File: config.mk
export PLATFORM = asap7
export DESIGN_NAME = packet_assembler_flat
export DESIGN_NICKNAME = d
export VERILOG_FILES = /design/src/rtl/packet_assembler_if.sv /design/src/rtl/packet_assembler.sv /design/src/flat_wrapper.sv
export SDC_FILE = /design/constraint.sdc
export NUM_CORES = 1
export LEC_CHECK = 0
export ABC_AREA = 1
export BUFFER_PORTS_ARGS = -buffer_cell BUFx4_ASAP7_75t_R
export CORE_MARGIN = 1
export CORE_UTILIZATION = 50
export CORNER = BC
export DETAILED_ROUTE_END_ITERATION = 10
export PLACE_DENSITY = 0.69
export SLEW_MARGIN = 20
export SYNTH_ARGS = -nofsm -noshare
export SYNTH_HDL_FRONTEND = slang
export SYNTH_SLANG_ARGS = --single-unit
File: constraint.sdc
# times in ps, capacitances in fF
create_clock -name clk -period 300 [get_ports clk]
set_clock_uncertainty 15 [all_clocks]
set_input_delay 45 -clock clk [delete_from_list [all_inputs] [get_ports clk]]
set_output_delay 45 -clock clk [all_outputs]
set_load 1 [all_outputs]
File: src/rtl/packet_assembler_if.sv
// Word-in / frame-out bus for the packet assembler.
// The master drives received words; the slave (the assembler) returns
// completed frames plus busy and error status.
interface packet_assembler_if #(
  parameter int WORD_WIDTH  = 8,
  parameter int VALUE_WORDS = 4
);
  logic [WORD_WIDTH-1:0]                 i_word;
  logic                                  i_word_dv;
  logic [(VALUE_WORDS+2)*WORD_WIDTH-1:0] o_data;
  logic                                  o_dv;
  logic                                  o_busy;
  logic                                  o_err;

  modport master (
    output i_word, i_word_dv,
    input  o_data, o_dv, o_busy, o_err
  );

  modport slave (
    input  i_word, i_word_dv,
    output o_data, o_dv, o_busy, o_err
  );
endinterface

File: src/rtl/packet_assembler.sv
// Packet assembler: hunts for a command word ('r' or 'w'), then collects
// an address word and VALUE_WORDS value words into one frame. A frame that
// stalls for TIMEOUT_CYCLES idle cycles is discarded with an error pulse.
module packet_assembler #(
  parameter int WORD_WIDTH     = 8,
  parameter int VALUE_WORDS    = 4,
  parameter int TIMEOUT_CYCLES = 100000
) (
  input logic               clk,
  input logic               i_reset,
  packet_assembler_if.slave bus
);

  localparam int FRAME_WORDS = VALUE_WORDS + 2;
  localparam int DATA_W      = FRAME_WORDS * WORD_WIDTH;
  localparam int SHIFT_W     = (FRAME_WORDS - 1) * WORD_WIDTH;
  localparam int CNT_W       = $clog2(FRAME_WORDS + 1);
  localparam int GAP_W       = $clog2(TIMEOUT_CYCLES + 1);

  localparam logic [WORD_WIDTH-1:0] CMD_READ  = WORD_WIDTH'(8'h72);
  localparam logic [WORD_WIDTH-1:0] CMD_WRITE = WORD_WIDTH'(8'h77);

  typedef enum logic [0:0] {
    HUNT    = 1'b0,
    COLLECT = 1'b1
  } state_t;

  state_t             r_state;
  state_t             w_nextState;
  logic [CNT_W-1:0]   r_count;
  logic [GAP_W-1:0]   r_gap;
  logic [SHIFT_W-1:0] r_shift;
  logic [DATA_W-1:0]  r_data;
  logic               r_dv;
  logic               r_busy;
  logic               r_err;

  logic w_loadCmd;
  logic w_shiftWord;
  logic w_complete;
  logic w_badCmd;
  logic w_timeout;

  // The final word never lands in the shift register; it is appended
  // directly when the frame is copied out, so the register holds one word less.

  // State register
  always_ff @(posedge clk or posedge i_reset) begin
    if (i_reset) r_state <= HUNT;
    else         r_state <= w_nextState;
  end

  // Next-state decode and per-cycle datapath actions
  always_comb begin
    w_nextState = r_state;
    w_loadCmd   = 1'b0;
    w_shiftWord = 1'b0;
    w_complete  = 1'b0;
    w_badCmd    = 1'b0;
    w_timeout   = 1'b0;
    case (r_state)
      HUNT: begin
        if (bus.i_word_dv) begin
          if (bus.i_word == CMD_READ || bus.i_word == CMD_WRITE) begin
            w_loadCmd   = 1'b1;
            w_nextState = COLLECT;
          end else begin
            w_badCmd = 1'b1;
          end
        end
      end
      COLLECT: begin
        if (bus.i_word_dv) begin
          if (r_count == CNT_W'(FRAME_WORDS - 1)) begin
            w_complete  = 1'b1;
            w_nextState = HUNT;
          end else begin
            w_shiftWord = 1'b1;
          end
        end else if (r_gap >= GAP_W'(TIMEOUT_CYCLES - 1)) begin
          w_timeout   = 1'b1;
          w_nextState = HUNT;
        end
      end
      default: w_nextState = HUNT;
    endcase
  end

  // Frame collection, output register and one-cycle status pulses
  always_ff @(posedge clk or posedge i_reset) begin
    if (i_reset) begin
      r_shift <= '0;
      r_count <= '0;
      r_data  <= '0;
      r_dv    <= 1'b0;
      r_err   <= 1'b0;
      r_busy  <= 1'b0;
    end else begin
      r_dv   <= w_complete;
      r_err  <= w_badCmd | w_timeout;
      r_busy <= (w_nextState == COLLECT);
      if (w_loadCmd) begin
        r_shift <= {{(SHIFT_W-WORD_WIDTH){1'b0}}, bus.i_word};
        r_count <= CNT_W'(1);
      end else if (w_shiftWord) begin
        r_shift <= {r_shift[SHIFT_W-WORD_WIDTH-1:0], bus.i_word};
        r_count <= r_count + CNT_W'(1);
      end else if (w_complete) begin
        r_data  <= {r_shift, bus.i_word};
        r_shift <= '0;
        r_count <= '0;
      end else if (w_timeout) begin
        r_shift <= '0;
        r_count <= '0;
      end
    end
  end

  // Idle-gap counter: only runs while collecting, cleared by every word, saturating
  always_ff @(posedge clk or posedge i_reset) begin
    if (i_reset) begin
      r_gap <= '0;
    end else if (r_state == HUNT || w_nextState == HUNT || bus.i_word_dv) begin
      r_gap <= '0;
    end else if (r_gap != GAP_W'(TIMEOUT_CYCLES)) begin
      r_gap <= r_gap + GAP_W'(1);
    end
  end

  assign bus.o_data = r_data;
  assign bus.o_dv   = r_dv;
  assign bus.o_busy = r_busy;
  assign bus.o_err  = r_err;

endmodule

File: src/flat_wrapper.sv
// flat-port wrapper written by rule: the top's interface ports become plain ports
module packet_assembler_flat 
#(
  parameter int WORD_WIDTH     = 8,
  parameter int VALUE_WORDS    = 4,
  parameter int TIMEOUT_CYCLES = 100000
)
  (clk, i_reset, bus_i_word, bus_i_word_dv, bus_o_data, bus_o_dv, bus_o_busy, bus_o_err);
  packet_assembler_if #(.WORD_WIDTH(WORD_WIDTH), .VALUE_WORDS(VALUE_WORDS)) bus_i ();
  input logic clk;
  input logic i_reset;
  input wire logic [$bits(bus_i.i_word)-1:0] bus_i_word;
  input wire logic [$bits(bus_i.i_word_dv)-1:0] bus_i_word_dv;
  output wire logic [$bits(bus_i.o_data)-1:0] bus_o_data;
  output wire logic [$bits(bus_i.o_dv)-1:0] bus_o_dv;
  output wire logic [$bits(bus_i.o_busy)-1:0] bus_o_busy;
  output wire logic [$bits(bus_i.o_err)-1:0] bus_o_err;
  assign bus_i.i_word = bus_i_word;
  assign bus_i.i_word_dv = bus_i_word_dv;
  assign bus_o_data = bus_i.o_data;
  assign bus_o_dv = bus_i.o_dv;
  assign bus_o_busy = bus_i.o_busy;
  assign bus_o_err = bus_i.o_err;
  packet_assembler #(.WORD_WIDTH(WORD_WIDTH), .VALUE_WORDS(VALUE_WORDS), .TIMEOUT_CYCLES(TIMEOUT_CYCLES)) u_core (.clk(clk), .i_reset(i_reset), .bus(bus_i));
endmodule
==> results.ini, run 1 <==
[power]
p_comb_share_pct = 25.5
p_sw_share_pct = 34.7
p_sw_mw = 0.506
seqPwrFrac_pct = 54.9
pwr-share-clk_pct = 19.7
p_leak_nw = 38.5
intPower_mw = 0.955
power.density_nw_per_um2 = 16100
vdd_ir_drop_max_mv = 4.09

[clock_network]
clk_pin_slew_ps = 22
cts_tree = built
numCtsBuffers = 9
post-cts-setup-buffers = 0
clk_path_buf_depth = 2
cts-root-buf = BUFx4
clock_sinks = 111
cts.htree.levels = 3
postCtsHoldBufs = 8
clk_latency_ps = 51
cts.repair.resized = 0

[floorplan]
die_w_um = 14.3
start_util_pct = 50.7
core.rowCount = 45
pin_count = 62
die_y_um = 14.3
die_area_um2 = 204
core_um2 = 149

[route]
dr_total_vias = 4732
ant_nets = 0
viasPerCell = 6.01
drc = 0
wl_per_cell_um = 1.65
drt-pass1-iter-count = 3
first_iter_violations = 122
wirelength_um = 1300

[synth]
syn_area_per_cell_um2 = 0.148
yosys.cell_types.count = 25
ys_seq_elements = 111
synth_top_area_share_pct = 55.8
yosysTopAreaCell = DFFASRHQNx1
netlist_instances = 511
synth_warnings = 1
synth-seq-area-share_pct = 55.8
syn-cell-area_um2 = 75.5
ys_top_cells_by_area = DFFASRHQNx1, NOR2x1, OAI21x1

[timing]
finalHoldViolations = 0
finalSetupTns_ps = 0
relSlewSlack_pct = 59.1
fmax_ghz = 4.08
fin_crit_ps = 245
worst_pin_slew_ps = 131
rsz0062_at_grt = no
setup_viol = 0
final-max-slew-violation-count = 0
final.setup.worst_slack_ps = 54.7
period_share_pct = 81.8

[worst_setup_path]
arrival_ps = 266
cp-end-kind = register
crit_path_max_fanout = 21
cp_data_required_time_ps = 321
start_kind = register
critical_path_class = reg2reg

[cells_and_area]
area.growth.synth_to_final_pct = 20.2
ff_latch_area_um2 = 42.1
final_cell_mix = DFFASRHQNx1, TIEHIx1, INVx1
antenna_cells = 0
fillCellCount = 845
multiInputGateArea_um2 = 27.5
nets = 704
drive_gt1_share_pct = 18.5

[placement]
port_buffers = 61
place_congestion = 0.539
dp_slack_ps = 62.2
dp_hpwl_um = 943

[job]
maxCapViolCount = 0

[global_route]
overflow = 0
grt_pass1_vias = 4380
grt.total_usage_pct = 8.11
grt_pass1_wl_um = 2160
grt_max_degree = 44

[status]
status = completed

[hold_path]
hold_class = in2reg

-- path summary, 6_finish.rpt --
path | slack, ps | cells after the start | endpoint | start
min | 9 | 3 | u_core.bus.o_data[1]$_DFFE_PP0P_ | bus_i_word[1]
max | 55 | 8 | u_core.r_shift[8]$_DFFE_PP0P_ | u_core.r_gap[12]$_DFF_PP0_
max reg2reg | 55 | 8 | u_core.r_shift[8]$_DFFE_PP0P_ | u_core.r_gap[12]$_DFF_PP0_
max in group asynchronous | 184 | 3 | u_core.bus.o_data[4]$_DFFE_PP0P_ | i_reset
min reg2reg | 23 | 1 | u_core.r_shift[23]$_DFFE_PP0P_ | u_core.r_shift[23]$_DFFE_PP0P_
min in group asynchronous | 13 | 2 | u_core.bus.o_data[14]$_DFFE_PP0P_ | i_reset
-- worst max-delay path, stage by stage (launching register included) --
cell         delay, ps
DFFASRHQNx1         56
NAND2x1             26
NOR2x1              19
NAND3x1             18
OAI21x1             13
AOI21x1             22
INVx2                9
BUFx3               33
OAI21x1             15
-- registers in the layout (all words and copies together), names as in the netlist --
register           flops
u_core.r_count         3
u_core.bus.o_err       1
u_core.r_shift        40
u_core.bus.o_data     48
u_core.r_gap          17
u_core.r_state         1
u_core.bus.o_dv        1
-- cells by family after synthesis --
family,count (synthesis),share of synthesized area (%)
buffers and inverters,117,7.81
xor gates and xnor gates,1,0.213
AOI/OAI and AO/OA,118,16.0
other,1,0.0580
DFF,111,55.8
and+or+nand+nor,163,20.2
-- metal layers --
metal | routed length [µm] | up-vias | track usage, %
M3 | 639 | 216 | 15.6
M4 | 88 | 38 | 2.18
M6 | 0 | 0 | 0
M2 | 542 | 2666 | 19.5
M7 | 0 | - | 0
M5 | 32 | 0 | 2.65
M1 | - | 1812 | -
-- power by group through the flow --
stage / sequential, mW / combinational (mW) / clock, mW
final: 0.802 / 0.372 / 0.287
after global placement: 0.815 / 0.367 / 0
after detailed placement: 0.817 / 0.372 / 0
after global routing: 0.813 / 0.395 / 0.304
after CTS: 0.803 / 0.375 / 0.290
after floorplan: 0.799 / 0.275 / 0
-- cells in the mapped netlist --
master and number:
OR4x1 1, OAI21x1 47, NAND2x1 46, NAND2x2 1, AO21x1 58, OR3x1 1
INVx1 96, AOI21x1 11, TIEHIx1 1, AO22x1 1, BUFx2 10, DFFASRHQNx1 111
AND3x1 12, BUFx3 3, NAND3x2 1, OR2x2 19, BUFx4f 4, OA21x2 1
NAND3x1 6, XOR2x2 1, AND2x2 4, NOR2x1 68, INVx2 4, NOR3x1 1
NOR2x2 3
-- stage by stage --
stage / util, % / instance area (µm²) / hold WS, ps / std cells / total power, mW
CTS: 60.9 / 90.7 / 8.53 / 788 / 1.47
detailed placement: 59.4 / 88.5 / 23.1 / 764 / 1.19
floorplan: - / 80.3 / 21.8 / 621 / 1.07
global placement: 59.4 / 88.5 / 22.8 / 764 / 1.18
finish: 60.9 / 90.7 / 9.44 / 788 / 1.46
global route: 60.9 / 90.7 / 7.38 / 788 / 1.51
-- cell type report --
cell class	count	share of cell area, %
Multi-Input combinational cell	282	30.3
Tap cell	90	2.89
Clock inverter	2	0.209
Tie cell	111	5.35
Sequential cell	111	46.4
Timing Repair Buffer	78	8.44
Inverter	100	4.90
Clock buffer	14	1.53
No activity file was read; power rests on OpenSTA's default activity.
==> run 2: changes to the inputs <==
- PLACE_DENSITY: 0.69 -> 0.72
- clock period: 300 -> 210 ps (I/O delays scaled with it)
==> run 2 against run 1 <==
Net effect: the flow now finishes with violations (negative setup slack); critical path depth increased by 1; wire length grew 3.3%; core utilization grew 3.5 points; non-clock buffer count is 47 higher; design area is 5.8% higher; critical endpoint is now u_core.r_shift[23]$_DFFE_PP0P_.
==> results.ini, run 2 (synthesized netlist as in run 1, its figures left out) <==
[status]
status = finished, violations left
violations = negative setup slack

[route]
wl_m2_um = 536  ; -1.1%
first_iter_violations = 89  ; -27%
wirelength_um = 1350  ; +3.3%
viasPerCell = 5.88  ; -2.1%
wl_per_cell_um = 1.61  ; -2.5%
drt-pass1-iter-count = 2  ; -1
wl_m3_um = 681  ; +6.6%
dr_total_vias = 4907  ; +3.7%
drc = 0  ; unchanged
wl_m4_um = 96  ; +9.1%
ant_nets = 0  ; unchanged

[worst_setup_path]
crit_start = u_core.r_gap[0]$_DFF_PP0_
arrival_ps = 238  ; -28 ps
cp_data_required_time_ps = 232  ; -88 ps
critical_path_class = reg2reg
cp-end-kind = register
start_kind = register
r2r-end = u_core.r_shift[23]$_DFFE_PP0P_
r2r_slack_ps = -5  ; -60 ps
r2r-start = u_core.r_gap[0]$_DFF_PP0_
r2r.worst_path.cells = 9  ; +1
crit_path_max_fanout = 7  ; -67%

[hold_path]
min_to = u_core.r_shift[6]$_DFFE_PP0P_
min_from = bus_i_word[6]
hold_path_depth = 5  ; +2
hold_class = in2reg

[power]
p_sw_share_pct = 34.7  ; about the same
p_sw_mw = 0.737  ; +46%
p_leak_nw = 45.3  ; +18%
vdd_ir_drop_max_mv = 6.02  ; +47%
power.density_nw_per_um2 = 22200  ; +38%
p_comb_share_pct = 27.1  ; +1.6 points
seqPwrFrac_pct = 53.7  ; -1.2 points
pwr-share-clk_pct = 19.2  ; -0.5 points
intPower_mw = 1.39  ; +45%

[cells_and_area]
final_util_pct = 64.4  ; +3.5 points
largest_reg_flops = 48  ; unchanged
area.growth.synth_to_final_pct = 27.1
multiInputGateArea_um2 = 27.8  ; +1.4%
nets = 751  ; +6.7%
final_cell_mix = DFFASRHQNx1, TIEHIx1, INVx1
ff_latch_area_um2 = 42.1  ; unchanged
drive_gt1_share_pct = 24.4  ; +5.9 points
fin_cells = 835  ; +6.0%
antenna_cells = 0  ; unchanged
fillCellCount = 773  ; -8.5%

[clock_network]
clk_latency_ps = 50  ; about the same
numCtsBuffers = 9  ; unchanged
clock_sinks = 111  ; unchanged
cts-root-buf = BUFx4
clk_pin_slew_ps = 22  ; about the same
cts.htree.levels = 3  ; unchanged
clk_path_buf_depth = 2  ; unchanged
cts_tree = built

[floorplan]
pin_count = 62  ; unchanged
core.rowCount = 45  ; unchanged
core_um2 = 149  ; unchanged
start_util_pct = 50.7  ; unchanged
die_w_um = 14.3  ; unchanged
die_area_um2 = 204  ; unchanged
die_y_um = 14.3  ; unchanged

[global_route]
grt_pass1_wl_um = 2230  ; +3.4%
grt_max_degree = 44  ; unchanged
grt_pass1_vias = 4651  ; +6.2%
grt.total_usage_pct = 8.27  ; +0.16 points
overflow = 0  ; unchanged

[timing]
setup_viol = 43  ; +43
final-max-slew-violation-count = 0  ; unchanged
relSlewSlack_pct = 69.4  ; +10 points
finalHoldViolations = 0  ; unchanged
period_share_pct = 103  ; +21 points
final.setup.worst_slack_ps = -5.31  ; -60.0 ps
rsz0062_at_grt = yes
fmax_ghz = 4.64  ; +14%
worst_pin_slew_ps = 98.0  ; -32.8 ps
fin_crit_ps = 215  ; -30.0 ps

[placement]
dp_hpwl_um = 963  ; +2.2%
place_inst = 787  ; +3.0%
port_buffers = 61  ; unchanged
place_congestion = 0.533  ; -1.1%

[job]
maxCapViolCount = 0  ; unchanged

-- run 2: power by group through the flow --
stage	combinational (mW)	sequential [mW]	clock, mW
after floorplan	0.393	1.14	0
after global placement	0.537	1.16	0
after detailed placement	0.547	1.17	0
after CTS	0.558	1.14	0.415
after global routing	0.609	1.16	0.434
final	0.576	1.14	0.409
-- run 2: worst max-delay path by stage --
stage / end / cells past startpoint
2_1_floorplan: u_core.r_shift[0]$_DFFE_PP0P_ / 9
3_3_place_gp: u_core.r_shift[16]$_DFFE_PP0P_ / 8
3_5_place_dp: u_core.r_shift[10]$_DFFE_PP0P_ / 8
4_1_cts: u_core.r_gap[16]$_DFF_PP0_ / 7
5_1_grt: u_core.r_shift[3]$_DFFE_PP0P_ / 9
6_report: u_core.r_shift[23]$_DFFE_PP0P_ / 9
-- run 2: metrics by stage --
stage / setup TNS (ps) / power (mW) / hold WS [ps] / setup slack (ps) / area [µm²]
final: -160 / 2.13 / 2.18 / -5.31 / 96.0
after global routing: -468 / 2.20 / 1.46 / -12.8 / 96.0
after CTS: -34.1 / 2.12 / 1.66 / -2.43 / 94.1
after detailed placement: -17.7 / 1.71 / 23.2 / -2.33 / 91.0
after global placement: 0 / 1.70 / 23.0 / 0.148 / 91.0
after floorplan: -266 / 1.53 / 19.0 / -6.43 / 80.3
-- run 2: layout make-up --
class                   instances  share of cell area [%]
tie cells                     111                    5.06
well taps                      90                    2.74
multi-input cells             282                    29.0
flip-flops and latches        111                    43.9
clock inverters                 4                   0.365
inverters                     100                    4.66
repair buffers                125                    13.0
clock buffers                  12                    1.29
-- run 2: per-layer routing --
metal,global-route usage [%],part of all wire [%],vias up
M1,-,-,1904
M2,19.2,40,2719
M3,16.8,51,243
M4,2.03,7.1,41
M5,2.47,2.4,0
M6,0,0,0
M7,0,0,-
-- run 2: critical path, stage by stage, from the launching register on --
cell	delay (ps)
DFFASRHQNx1	51
NOR2x2	15
NAND3x2	22
NOR2x2	12
INVx2	9
OAI21x1	11
AOI21x1	16
INVx3	16
BUFx3	22
OAI21x1	9
-- run 2: what timing repair did --
item                                    in CTS  in global routing
resized for setup                            3                 18
setup buffers                                1                  8
hold buffers                                19                  0
hold endpoints to repair                    38                  0
cloned                                       0                  4
endpoints found under the setup margin      45                 61
pin swaps                                    0                  8
